===== src/rtl/key_search_ctrl.sv =====
// Brute-force RC4 key-search controller: launches the core per key, snoops the
// decrypted-RAM writes and stops on all-lowercase/space plaintext. Optional: KEY_SEARCH_EARLY_ABORT_EN.
module key_search_ctrl #(
  parameter int unsigned      KEY_W   = 24,
  parameter logic [KEY_W-1:0] KEY_MIN = 24'h000000,
  parameter logic [KEY_W-1:0] KEY_MAX = 24'h3FFFFF,
  parameter int unsigned      MSG_LEN = 32
) (
  input  logic             clk,
  input  logic             reset_n,
  input  logic             start,
  output logic [KEY_W-1:0] secret_key,
  output logic             core_start,
  input  logic             core_done,
  output logic             core_abort,
  input  logic             dec_wren,
  input  logic [4:0]       dec_address,
  input  logic [7:0]       dec_data,
  output logic             busy,
  output logic             found,
  output logic             exhausted,
  output logic [KEY_W-1:0] found_key,
  output logic [KEY_W-1:0] trial_count
);

  localparam int unsigned      CNT_W     = $clog2(MSG_LEN + 1);
  localparam logic [CNT_W-1:0] MSG_LEN_C = CNT_W'(MSG_LEN);

  typedef enum logic [2:0] {
    S_IDLE, S_LAUNCH, S_WAIT, S_CHECK, S_NEXT, S_FOUND, S_FAIL
  } state_t;

  state_t           state_q;
  logic [KEY_W-1:0] key_q;
  logic [KEY_W-1:0] found_key_q;
  logic [KEY_W-1:0] trial_q;
  logic [CNT_W-1:0] cnt_q, cnt_d;
  logic             bad_q, bad_d;
  logic             core_start_q;
  logic             busy_q;
  logic             found_q;
  logic             exhausted_q;
`ifdef KEY_SEARCH_EARLY_ABORT_EN
  logic             abort_q;
`endif

  function automatic logic byte_ok(input logic [7:0] b);
    return ((b >= 8'h61) && (b <= 8'h7A)) || (b == 8'h20);
  endfunction

  // Per-trial bookkeeping including the write of the current cycle, so a byte
  // arriving together with core_done is already folded in when CHECK looks.
  always_comb begin
    cnt_d = cnt_q;
    bad_d = bad_q;
    if (dec_wren) begin
      if (cnt_q != MSG_LEN_C) cnt_d = cnt_q + 1'b1;
      if (!byte_ok(dec_data) || (dec_address != cnt_q[4:0])) bad_d = 1'b1;
    end
  end

  always_ff @(posedge clk or negedge reset_n) begin
    if (!reset_n) begin
      state_q      <= S_IDLE;
      key_q        <= KEY_MIN;
      found_key_q  <= '0;
      trial_q      <= '0;
      cnt_q        <= '0;
      bad_q        <= 1'b0;
      core_start_q <= 1'b0;
      busy_q       <= 1'b0;
      found_q      <= 1'b0;
      exhausted_q  <= 1'b0;
`ifdef KEY_SEARCH_EARLY_ABORT_EN
      abort_q      <= 1'b0;
`endif
    end else begin
      core_start_q <= 1'b0;
`ifdef KEY_SEARCH_EARLY_ABORT_EN
      abort_q      <= 1'b0;
`endif
      unique case (state_q)
        S_IDLE: begin
          if (start) begin
            key_q        <= KEY_MIN;
            found_q      <= 1'b0;
            exhausted_q  <= 1'b0;
            trial_q      <= '0;
            cnt_q        <= '0;
            bad_q        <= 1'b0;
            busy_q       <= 1'b1;
            core_start_q <= 1'b1;
            state_q      <= S_LAUNCH;
          end
        end
        S_LAUNCH: state_q <= S_WAIT;
        S_WAIT: begin
          cnt_q <= cnt_d;
          bad_q <= bad_d;
`ifdef KEY_SEARCH_EARLY_ABORT_EN
          if (bad_d && !bad_q) begin
            abort_q <= 1'b1;
            state_q <= S_CHECK;
          end else if (core_done) begin
            state_q <= S_CHECK;
          end
`else
          if (core_done) state_q <= S_CHECK;
`endif
        end
        S_CHECK: begin
          if (!bad_q && (cnt_q == MSG_LEN_C)) begin
            found_key_q <= key_q;
            found_q     <= 1'b1;
            busy_q      <= 1'b0;
            state_q     <= S_FOUND;
          end else begin
            trial_q <= trial_q + 1'b1;
            if (key_q == KEY_MAX) begin
              exhausted_q <= 1'b1;
              busy_q      <= 1'b0;
              state_q     <= S_FAIL;
            end else begin
              state_q <= S_NEXT;
            end
          end
        end
        S_NEXT: begin
          key_q        <= key_q + 1'b1;
          cnt_q        <= '0;
          bad_q        <= 1'b0;
          core_start_q <= 1'b1;
          state_q      <= S_LAUNCH;
        end
        // A start still held from the previous search must drop before re-arming.
        S_FOUND, S_FAIL: if (!start) state_q <= S_IDLE;
        default: state_q <= S_IDLE;
      endcase
    end
  end

  assign secret_key  = key_q;
  assign core_start  = core_start_q;
  assign busy        = busy_q;
  assign found       = found_q;
  assign exhausted   = exhausted_q;
  assign found_key   = found_key_q;
  assign trial_count = trial_q;
`ifdef KEY_SEARCH_EARLY_ABORT_EN
  assign core_abort  = abort_q;
`else
  assign core_abort  = 1'b0;
`endif

endmodule

===== config.mk =====
export PLATFORM = ihp-sg13g2
export DESIGN_NAME = key_search_ctrl
export DESIGN_NICKNAME = d
export VERILOG_FILES = /design/src/rtl/key_search_ctrl.sv
export SDC_FILE = /design/constraint.sdc
export NUM_CORES = 1
export LEC_CHECK = 0
export ABC_AREA = 1
export BUFFER_PORTS_ARGS = -buffer_cell sg13g2_buf_2
export CORE_ASPECT_RATIO = 1.1
export CORE_MARGIN = 20
export CORE_UTILIZATION = 38
export CTS_CLUSTER_DIAMETER = 100
export DETAILED_ROUTE_END_ITERATION = 10
export GPL_TIMING_DRIVEN = 0
export MAX_ROUTING_LAYER = Metal4
export PLACE_DENSITY = 0.66
export SKIP_CTS_REPAIR_TIMING = 1
export SYNTH_ARGS = -nofsm -noshare
export SYNTH_HDL_FRONTEND = slang
export SYNTH_SLANG_ARGS = --single-unit

===== constraint.sdc =====
create_clock -name clk -period 3.15 [get_ports clk]
set_input_delay 0.4725 -clock clk [delete_from_list [all_inputs] [get_ports clk]]
set_output_delay 0.4725 -clock clk [all_outputs]
set_load 0.05 [all_outputs]

# Word level (Yosys, flattened, before mapping)
# Index checks and enable logic that the tools add are counted.
# totals
reg_bits	86
latch_bits	0
ram_bits	0
mem_bits_ro	0
input_bits	18
output_inout_bits	77
wordCells	85
n_memories	0
# op_classes
n_addsub	3
mul	0
div_mod_pow	0
order_cmp	2
n_eq_ne	21
n_shift	0
n_mux	29
bitwise	0
n_reduce_logical	20
# op_table
cell	count
$pmux W24 S2	2
$add A24 B1 Y24 const B	2
$mux W24	2
$eq A24 B22 Y1 const B	1
$mux W6	3
$ne A2 B2 Y1 const B	9
$pmux W3 S6	1
$pmux W6 S3	1
$reduce_and A3 Y1	4
$reduce_and A4 Y1	3
$mux W1	10
$eq A3 B3 Y1 const B	3
$mux W3	3
$eq A8 B6 Y1 const B	1
$ge A8 B7 Y1 const B	1
$le A8 B7 Y1 const B	1
$pmux W1 S2	4
$add A6 B1 Y6 const B	1
$eq A3 B2 Y1 const B	2
$eq A6 B6 Y1 const B	1
$ne A6 B6 Y1 const B	1
$ne A5 B5 Y1	1
$mux W2	2
$reduce_and A2 Y1	2
other kinds (10)	14

# Longest topological paths before layout
# Gate-level depths: netlist of run 1.
# depth
word_depth	8
mapped_depth	15
mapped_depth_nobuf	15

# Worst setup path after synthesis of run 1
# Ideal clock, no wire load.
# synth_timing
path_type	register to register
start	register trial_q[1] (netlist: trial_count[1])
end	register trial_q[17] (netlist: trial_count[17])
setup_time_ps	122
arrival_ps	1680
t_required_ps	3028
slack_ps	1349
path_stages_with_launch	16
path_buffers	0
synth_period_minus_slack_ps	1801
cell_sequence	dfrbpq_1 -> nand2_1 -> nor2_2 -> nand2_1 -> nor2_1 -> nand3_1 -> nand2b_1 -> nor3_1 -> nand2_1 -> inv_1 -> nand3_1 -> nor3_1 -> nand3_1 -> nor2_1 -> nor2_1 -> nor2b_1
# synth_via
elab_chain_len	3
# synth_lines
element	line	text
start: declaration	36	logic [KEY_W-1:0] trial_q;
start signal: assignment	118	trial_q <= trial_q + 1'b1;
$add A24 B1 Y24	118	
$mux W24	112	if (!bad_q && (cnt_q == MSG_LEN_C)) begin
$pmux W24 S2	82	unique case (state_q)
# No other way between the ends. The select of a mux whose other input is x is not followed.
# A chain may end at the register's enable or synchronous reset.

# Worst setup path in the final report of run 1
# layout_timing
start	register state_q[1]
end	register key_q[23] (netlist: secret_key[23])
# layout_via
elab_chain_len	3
word_cells_on_any_way	6
cone_classes	eq/ne (2); mux (1); reduce/logical (3)
# layout_lines
element	line	text
start: declaration	33	state_t state_q;
start signal: assignment	64	state_q <= S_IDLE;
start signal: assignment	93	state_q <= S_LAUNCH;
start signal: assignment	96	S_LAUNCH: state_q <= S_WAIT;
$eq A3 B3 Y1 / $logic_not A3 Y1 (equally long branches)	82	
$reduce_bool A2 Y1 (no source line) / $ne A2 B2 Y1 (equally long branches)	n/a	
$reduce_and A2 Y1 (no source line)	n/a	
end signal: assignment	129	key_q <= key_q + 1'b1;
end: declaration	34	logic [KEY_W-1:0] key_q;
# Parallel ways exist; a longest one is shown, timed or not.

==> flow_summary.toml, run 1 <==
[power]
p_total_uw = 3480
powerDensity_mw_per_mm2 = 381
p_leak_uw = 0.627
vdd_drop_max_mv = 10.7

[synthesis]
ys_warn_count = 1
ys_top_cells_by_count = "dfrbpq_1 (86), nor2_1 (65), inv_1 (63)"
synth_top_cell_by_area = "dfrbpq_1"
syn-num-nets = 473
ys_ff_latch = 86
synthDistinctLibCells = 29
synthCells = 455
ys_top_cells_by_area = "dfrbpq_1 (58%), nor2_1 (6.5%), nor3_1 (5.6%)"
syn_area_mm2 = 0.00729
synth_most_common_cell = "dfrbpq_1"
syn_avg_cell_area_um2 = 16.0
synth_top_area_share_pct = 57.8
yosysSeqAreaShare_pct = 57.8
synth_flop_cell = "dfrbpq_1"

[setup_path]
timing.rr.end = "secret_key[23]"
critPathLaunch = "state_q[1]"
crit_path_end = "secret_key[23]"
worstPathArrival_ns = 2.23
critical_path_required_ns = 3.32
worst_setup_path_end_kind = "register"
reg2reg_slack_ns = 1.10
startpoint_type = "register"
r2r-start = "state_q[1]"
critical_path_class = "reg -> reg"
worstPathMaxFanout = 8
rr_worst_depth = 12

[clocking]
cts_inserted_buffers = 17
h-tree-depth = 4
cts_root_buffer = "buf_8"
cts_buffer_depth = 2
cts.reportedPaths.clkPinSlew_ns = 0.03
numClockSinks = 86
clk_latency_ns = 0.29
cts_tree = "built"

[finish]
insertedDiodeCount = 0
fin_nets = 612
multi_input_area_mm2 = 0.00262
fillCellCount = 1085
final_layout_size_suffix_gt1_share_pct = 19.9
syn2layout_area_growth_pct = 25.3
regArea_mm2 = 0.00421

[min_path]
hp-class = "reg -> reg"

[sta]
hold_viol = 0
fin_crit_sh_pct = 65.2
slew_violations = 0
slew-limit-headroom_pct = 82.6
fmax_mhz = 487
fanout_violations = 1
rsz0062_at_grt = "false"
fin_worst_skew_ns = 0.0101
fin_crit_ns = 2.05
tightest_slew_ns = 0.436
setup_viol = 0
final.setup.tns_ns = 0

[floorplan]
fp-row-count = 37
tapCellCount = 0
ios = 95
die_width_um = 172
core_area_mm2 = 0.0184
die_h_um = 185
start_util_pct = 39.7
fp.dieArea_mm2 = 0.0319

[grt]
grt_use_metal2_pct = 18.0
grt_pass1_wl_mm = 25.0
grt.busiest_layer = "Metal2"
globalRouteTotalUtil_pct = 9.71
antenna_found_initial = 0
overflow = 0
use_metal4_pct = 0
grt_use_metal3_pct = 10.9
grt_max_degree = 17
grt_pass1_vias = 3669

[routing]
detail_route.wl_per_cell_um = 26.7
drcViolationCount = 0
wl_metal3_mm = 6.85
antenna_left = 0
wl_mm = 16.0
drtPass1Iterations = 5
via_per_inst = 5.99
first_iter_violations = 149
metal2Wirelength_mm = 8.89
route.vias.total = 3607
wl_metal4_um = 313

[outcome]
failed_checks = "fanout limit"
status = "complete, but fails checks"

[flow_run]
cap_violations = 0

[place]
place_congestion = 0.635
hpwl_mm = 12.7
numPortBuffers = 93
[worst max-delay path, stage by stage (launching register included)]
cell      delay (ns)
dfrbpq_1        0.20
nor2_1          0.10
o21ai_1         0.07
buf_2           0.09
buf_1           0.18
nor3_2          0.18
nand4_1         0.22
nor3_2          0.18
nand4_1         0.23
nor3_2          0.19
nand3_1         0.14
nand2_1         0.06
nor2b_2         0.10
[kinds of logic after synthesis]
group,share of synthesized area (%)
compound gates,8.41
flops,57.8
other cells,0.0995
mux,1.74
buf+inv,6.22
xor+xnor,1.19
simple gates,24.6
[per-stage QoR]
step	hold WS [ns]	util [%]	setup slack, ns	cells	area, µm²
floorplan	0.262	-	1.35	455	7290
global placement	0.276	44.2	1.04	548	8140
detailed placement	0.282	45.3	0.861	575	8330
CTS	0.291	49.7	1.10	602	9140
global route	0.311	49.7	0.895	602	9140
finish	0.290	49.7	1.10	602	9140
[power breakdown]
group          switching (µW)  total [µW]  internal, µW
logic                     448         624           176
clock network             353        1120           769
registers                64.6        1730          1670
total                     865        3480          2610
[metal layers]
layer | part of all wire (%) | vias to the layer above
Metal1 | - | 1861
Metal2 | 55 | 1691
Metal3 | 43 | 55
Metal4 | 2.0 | 0
Metal5 | 0 | -
[worst min-delay path by stage]
stage / startpoint / to / slack, ns / cells past startpoint
4_1_cts: found_key[2] / found_key[2] / 0.29 / 2
2_1_floorplan: bad_q / bad_q / 0.26 / 2
6_report: found_key[2] / found_key[2] / 0.29 / 2
3_3_place_gp: bad_q / bad_q / 0.28 / 2
3_5_place_dp: found_key[2] / found_key[2] / 0.28 / 2
5_1_grt: found_key[8] / found_key[8] / 0.31 / 2
[final cells by class]
cell class                      instances  share of cell area (%)
Sequential cell                        86                    46.1
Timing Repair Buffer                  120                    11.4
Tie cell                                1                  0.0794
Clock inverter                         10                   0.596
Clock buffer                           17                    8.20
Inverter                               64                    3.83
Multi-Input combinational cell        290                    28.7
Buffer                                 14                    1.13
[state kept, by name, indices dropped and copies added, names as in the netlist, 3 cells and up]
register / count
cnt_q: 6
secret_key: 24
trial_count: 24
found_key: 24
state_q: 3
[cells in the final DEF, fill, tap and decap left out, types with 3 or more instances in the layout]
master,synthesis,layout
nand2_1,53,53
nor3_1,45,45
nor3_2,3,3
nor4_1,8,8
o21ai_1,36,36
nand4_1,10,10
inv_1,63,73
a21o_1,5,5
xnor2_1,5,5
buf_16,0,16
buf_1,13,40
buf_2,1,94
a21oi_1,19,19
nor2_1,65,65
nor2b_1,3,3
mux2_1,7,7
dfrbpq_1,86,86
nand3_1,15,15
(Power assumes the default switching activity.)
==> run 2: changes to the inputs <==
clock period = 1.9 ns   (was 3.15 ns; I/O delays follow)
==> flow_summary.toml, run 2 (same netlist as run 1, synthesis figures left out) <==
[power]
powerDensity_mw_per_mm2 = 621
p_leak_uw = 0.617
vdd_drop_max_mv = 19.2

[clocking]
cts_buffer_depth = 2
cts.reportedPaths.clkPinSlew_ns = 0.03
cts_root_buffer = "buf_8"
cts_tree = "built"
h-tree-depth = 4
numClockSinks = 86
clk_latency_ns = 0.29
cts_inserted_buffers = 17

[routing]
detail_route.wl_per_cell_um = 26.2
drtPass1Iterations = 5
wl_mm = 16.2
metal2Wirelength_mm = 8.95
antenna_left = 0
drcViolationCount = 0
via_per_inst = 5.94
wl_metal3_mm = 6.89
route.vias.total = 3669
first_iter_violations = 198
wl_metal4_um = 348

[setup_path]
r2r-start = "state_q[1]"
reg2reg_slack_ns = 0.07
rr_worst_depth = 14
timing.rr.end = "secret_key[23]"
startpoint_type = "register"
worstPathMaxFanout = 8
critical_path_class = "reg -> reg"
critical_path_required_ns = 2.07
worstPathArrival_ns = 2.00
worst_setup_path_end_kind = "register"

[grt]
globalRouteTotalUtil_pct = 9.71
antenna_found_initial = 0
grt_pass1_wl_mm = 25.0
grt_pass1_vias = 3669
overflow = 0
grt_max_degree = 17

[floorplan]
fp-row-count = 37
start_util_pct = 39.7
die_width_um = 172
ios = 95
core_area_mm2 = 0.0184
die_h_um = 185
tapCellCount = 0
fp.dieArea_mm2 = 0.0319

[min_path]
hp-start = "start"
hold_end = "state_q[2]"
hold_path_depth = 3
hp-class = "in -> reg"

[finish]
insertedDiodeCount = 0
final_layout_size_suffix_gt1_share_pct = 21.7
syn2layout_area_growth_pct = 27.8
fin_nets = 628
final_cell_mix = "buf_2 (97), dfrbpq_1 (86), inv_1 (73)"
layout_commonest_cell = "buf_2"
fillCellCount = 1075

[place]
hpwl_mm = 12.7
place_worst_setup_slack_ns = -0.202
numPortBuffers = 93
place_congestion = 0.635

[sta]
slew_violations = 0
fin_worst_skew_ns = 0.0101
tightest_slew_ns = 0.429
hold_ws_ns = 0.202
setup_viol = 0
hold_viol = 0
fanout_violations = 1
rsz0062_at_grt = "true"
fmax_mhz = 547
fin_crit_ns = 1.83
layout_setup_ws_ns = 0.0729
fin_crit_sh_pct = 96.2
slew-limit-headroom_pct = 82.9

[flow_run]
cap_violations = 0

[outcome]
status = "complete, but fails checks"
failed_checks = "fanout limit"
run 2: cell count changes in the layout (fill, tap and decap cells not counted), moves of 2 or more:
cell / before / now
buf_1: 40 / 51
buf_2: 94 / 97
nand2_1: 53 / 50
nand2_2: 2 / 5
nor3_1: 45 / 42
nor3_2: 3 / 6
buf_4: 0 / 2
run 2: layout make-up:
class | instances | area, µm² | share of cell area [%]
Clock inverter | 10 | 54.4 | 0.584
Timing Repair Buffer | 136 | 1180 | 12.6
Clock buffer | 17 | 749 | 8.04
Multi-Input combinational cell | 290 | 2670 | 28.6
Inverter | 64 | 350 | 3.76
Buffer | 14 | 103 | 1.11
Tie cell | 1 | 7.26 | 0.0779
Sequential cell | 86 | 4210 | 45.2
run 2: worst max-delay path by stage:
stage / from / to / slack (ns) / cells past startpoint
after floorplan: trial_count[1] / trial_count[17] / 0.1 / 15
after global placement: secret_key[0] / secret_key[23] / -0.05 / 11
after detailed placement: start / secret_key[23] / -0.20 / 12
after CTS: state_q[1] / secret_key[23] / -0.15 / 12
after global routing: secret_key[0] / secret_key[23] / -0.1 / 14
final: state_q[1] / secret_key[23] / 0.07 / 14
run 2: metal layers:
metal   share of wire [%]  vias to the layer above  global-route usage (%)
Metal4                2.2                        0                       0
Metal1                  -                     1894                       -
Metal3                 43                       58                    10.9
Metal2                 55                     1717                    18.0
Metal5                  0                        -                       -
run 2: per-stage QoR:
| step | TNS [ns] | instances | instance area, µm² | utilization [%] | power, µW |
|---|---|---|---|---|---|
| 3_3_place_gp | -0.0465 | 548 | 8140 | 44.2 | 3870 |
| 2_1_floorplan | 0 | 455 | 7290 | - | 3560 |
| 3_5_place_dp | -0.518 | 575 | 8330 | 45.3 | 3940 |
| 6_report | 0 | 618 | 9320 | 50.7 | 5790 |
| 4_1_cts | -0.373 | 602 | 9140 | 49.7 | 5810 |
| 5_1_grt | -0.283 | 618 | 9320 | 50.7 | 6030 |
run 2: worst max-delay path, stage by stage (launching register included):
cell and delay, ns:
dfrbpq_1 0.20, nor2_1 0.10, o21ai_1 0.07, buf_2 0.09
buf_4 0.11, nor3_2 0.12, nand4_1 0.13, buf_2 0.11
nor3_2 0.12, nand4_1 0.11, buf_2 0.11, nor3_2 0.15
nand3_1 0.13, nand2_1 0.06, nor2b_2 0.10
run 2: where the power goes:
group	switching (µW)	internal, µW	total [µW]
registers	110	2770	2880
logic	749	312	1060
clock network	580	1270	1850
==> run 3: changes to the inputs <==
PLACE_DENSITY = 0.68   (was 0.66)
clock period = 1.5 ns   (was 1.9 ns; I/O delays follow)
==> flow_summary.toml, run 3 (same netlist as run 1, synthesis figures left out) <==
[sta]
slew-limit-headroom_pct = 87.0
fin_crit_sh_pct = 125
hold_viol = 0
fin_crit_ns = 1.88
fin_worst_skew_ns = 0.0183
tightest_slew_ns = 0.327
fanout_violations = 1
slew_violations = 0
fmax_mhz = 533
setup_viol = 17
rsz0062_at_grt = "true"
layout_setup_ws_ns = -0.378

[setup_path]
worst_setup_path_end_kind = "register"
critical_path_class = "reg -> reg"
worstPathArrival_ns = 2.05
startpoint_type = "register"
worstPathMaxFanout = 6
critical_path_required_ns = 1.67

[outcome]
failed_checks = "fanout limit, setup timing"
status = "complete, but fails checks"

[routing]
drcViolationCount = 0
metal2Wirelength_mm = 10.1
detail_route.wl_per_cell_um = 26.1
first_iter_violations = 171
wl_mm = 17.5
antenna_left = 0
wl_metal3_mm = 7.12
wl_metal4_um = 357
route.vias.total = 3828
drtPass1Iterations = 4
via_per_inst = 5.69

[grt]
grt_pass1_vias = 3717
grt_max_degree = 17
antenna_found_initial = 0
globalRouteTotalUtil_pct = 9.83
grt_pass1_wl_mm = 25.4
overflow = 0

[finish]
layout_commonest_cell = "buf_2"
final_cell_mix = "buf_2 (103), buf_1 (96), inv_1 (67)"
syn2layout_area_growth_pct = 37.7
insertedDiodeCount = 0
fin_nets = 678
stdcell_count = 673
final_layout_size_suffix_gt1_share_pct = 31.1

[place]
numPortBuffers = 93
post-place-cells = 575
place_congestion = 0.627
hpwl_mm = 12.9
place_worst_setup_slack_ns = -0.556

[clocking]
cts_buffer_depth = 2
cts_root_buffer = "buf_8"
cts_inserted_buffers = 17
clk_latency_ns = 0.30
cts.reportedPaths.clkPinSlew_ns = 0.03
h-tree-depth = 4
numClockSinks = 86
cts_tree = "built"

[min_path]
hp-class = "in -> reg"

[floorplan]
start_util_pct = 39.7
die_width_um = 172
die_h_um = 185
fp.dieArea_mm2 = 0.0319
ios = 95
tapCellCount = 0
fp-row-count = 37
core_area_mm2 = 0.0184

[power]
p_leak_uw = 0.584
powerDensity_mw_per_mm2 = 767
vdd_drop_max_mv = 15.5
p_total_uw = 7700

[flow_run]
cap_violations = 0
## run 3: worst max-delay path, stage by stage, from the launching register on
cell and delay [ns]:
dfrbpq_2 0.19, nor2_2 0.07, o21ai_1 0.07, buf_2 0.10, buf_8 0.08, nor3_2 0.13, nand4_1 0.16, buf_2 0.13
nor3_2 0.12, nand4_1 0.13, buf_2 0.12, nor3_2 0.16, nand3_1 0.14, nand2_1 0.06, nor2b_2 0.10
## run 3: worst paths after layout
kind | startpoint | to | slack [ns] | depth (start not counted)
worst max-delay path | state_q[0] | secret_key[23] | -0.38 | 14
worst min-delay path | start | state_q[2] | 0.13 | 3
worst max register to register | state_q[0] | secret_key[23] | -0.38 | 14
worst min register to register | found_key[8] | found_key[8] | 0.29 | 2
max in group asynchronous | reset_n | secret_key[15] | 0.66 | 4
min in group asynchronous | reset_n | trial_count[19] | 0.49 | 3
## run 3: final cells by class
cell class / instances / area (µm²)
inverter: 64 / 365
fill: 1028 / 8350
multi-input combinational: 290 / 2870
clock inverter: 10 / 54.4
buffer: 14 / 123
tie: 1 / 7.26
sequential: 86 / 4250
timing repair buffer: 186 / 1590
clock buffer: 22 / 786
## run 3: per-layer routing
metal   GRT usage [%]  part of all wire (%)  vias up
Metal2           18.4                    57     1750
Metal3           10.8                    41       82
Metal5              -                     0        -
Metal4              0                   2.0        0
Metal1              -                     -     1996
## run 3: through the flow
step	utilization [%]	hold slack [ns]	setup TNS (ns)	instance area, µm²
after floorplan	-	0.262	-0.593	7370
after global placement	44.7	0.275	-8.86	8220
after detailed placement	45.7	0.278	-8.05	8410
after CTS	50.3	0.129	-8.17	9250
after global routing	54.6	0.108	-5.92	10000
final	54.6	0.132	-3.07	10000
## run 3: power breakdown
group	total, µW	switching [µW]	internal [µW]
clock network	2410	756	1650
logic	1640	1080	556
registers	3660	128	3530
total	7700	1960	5740
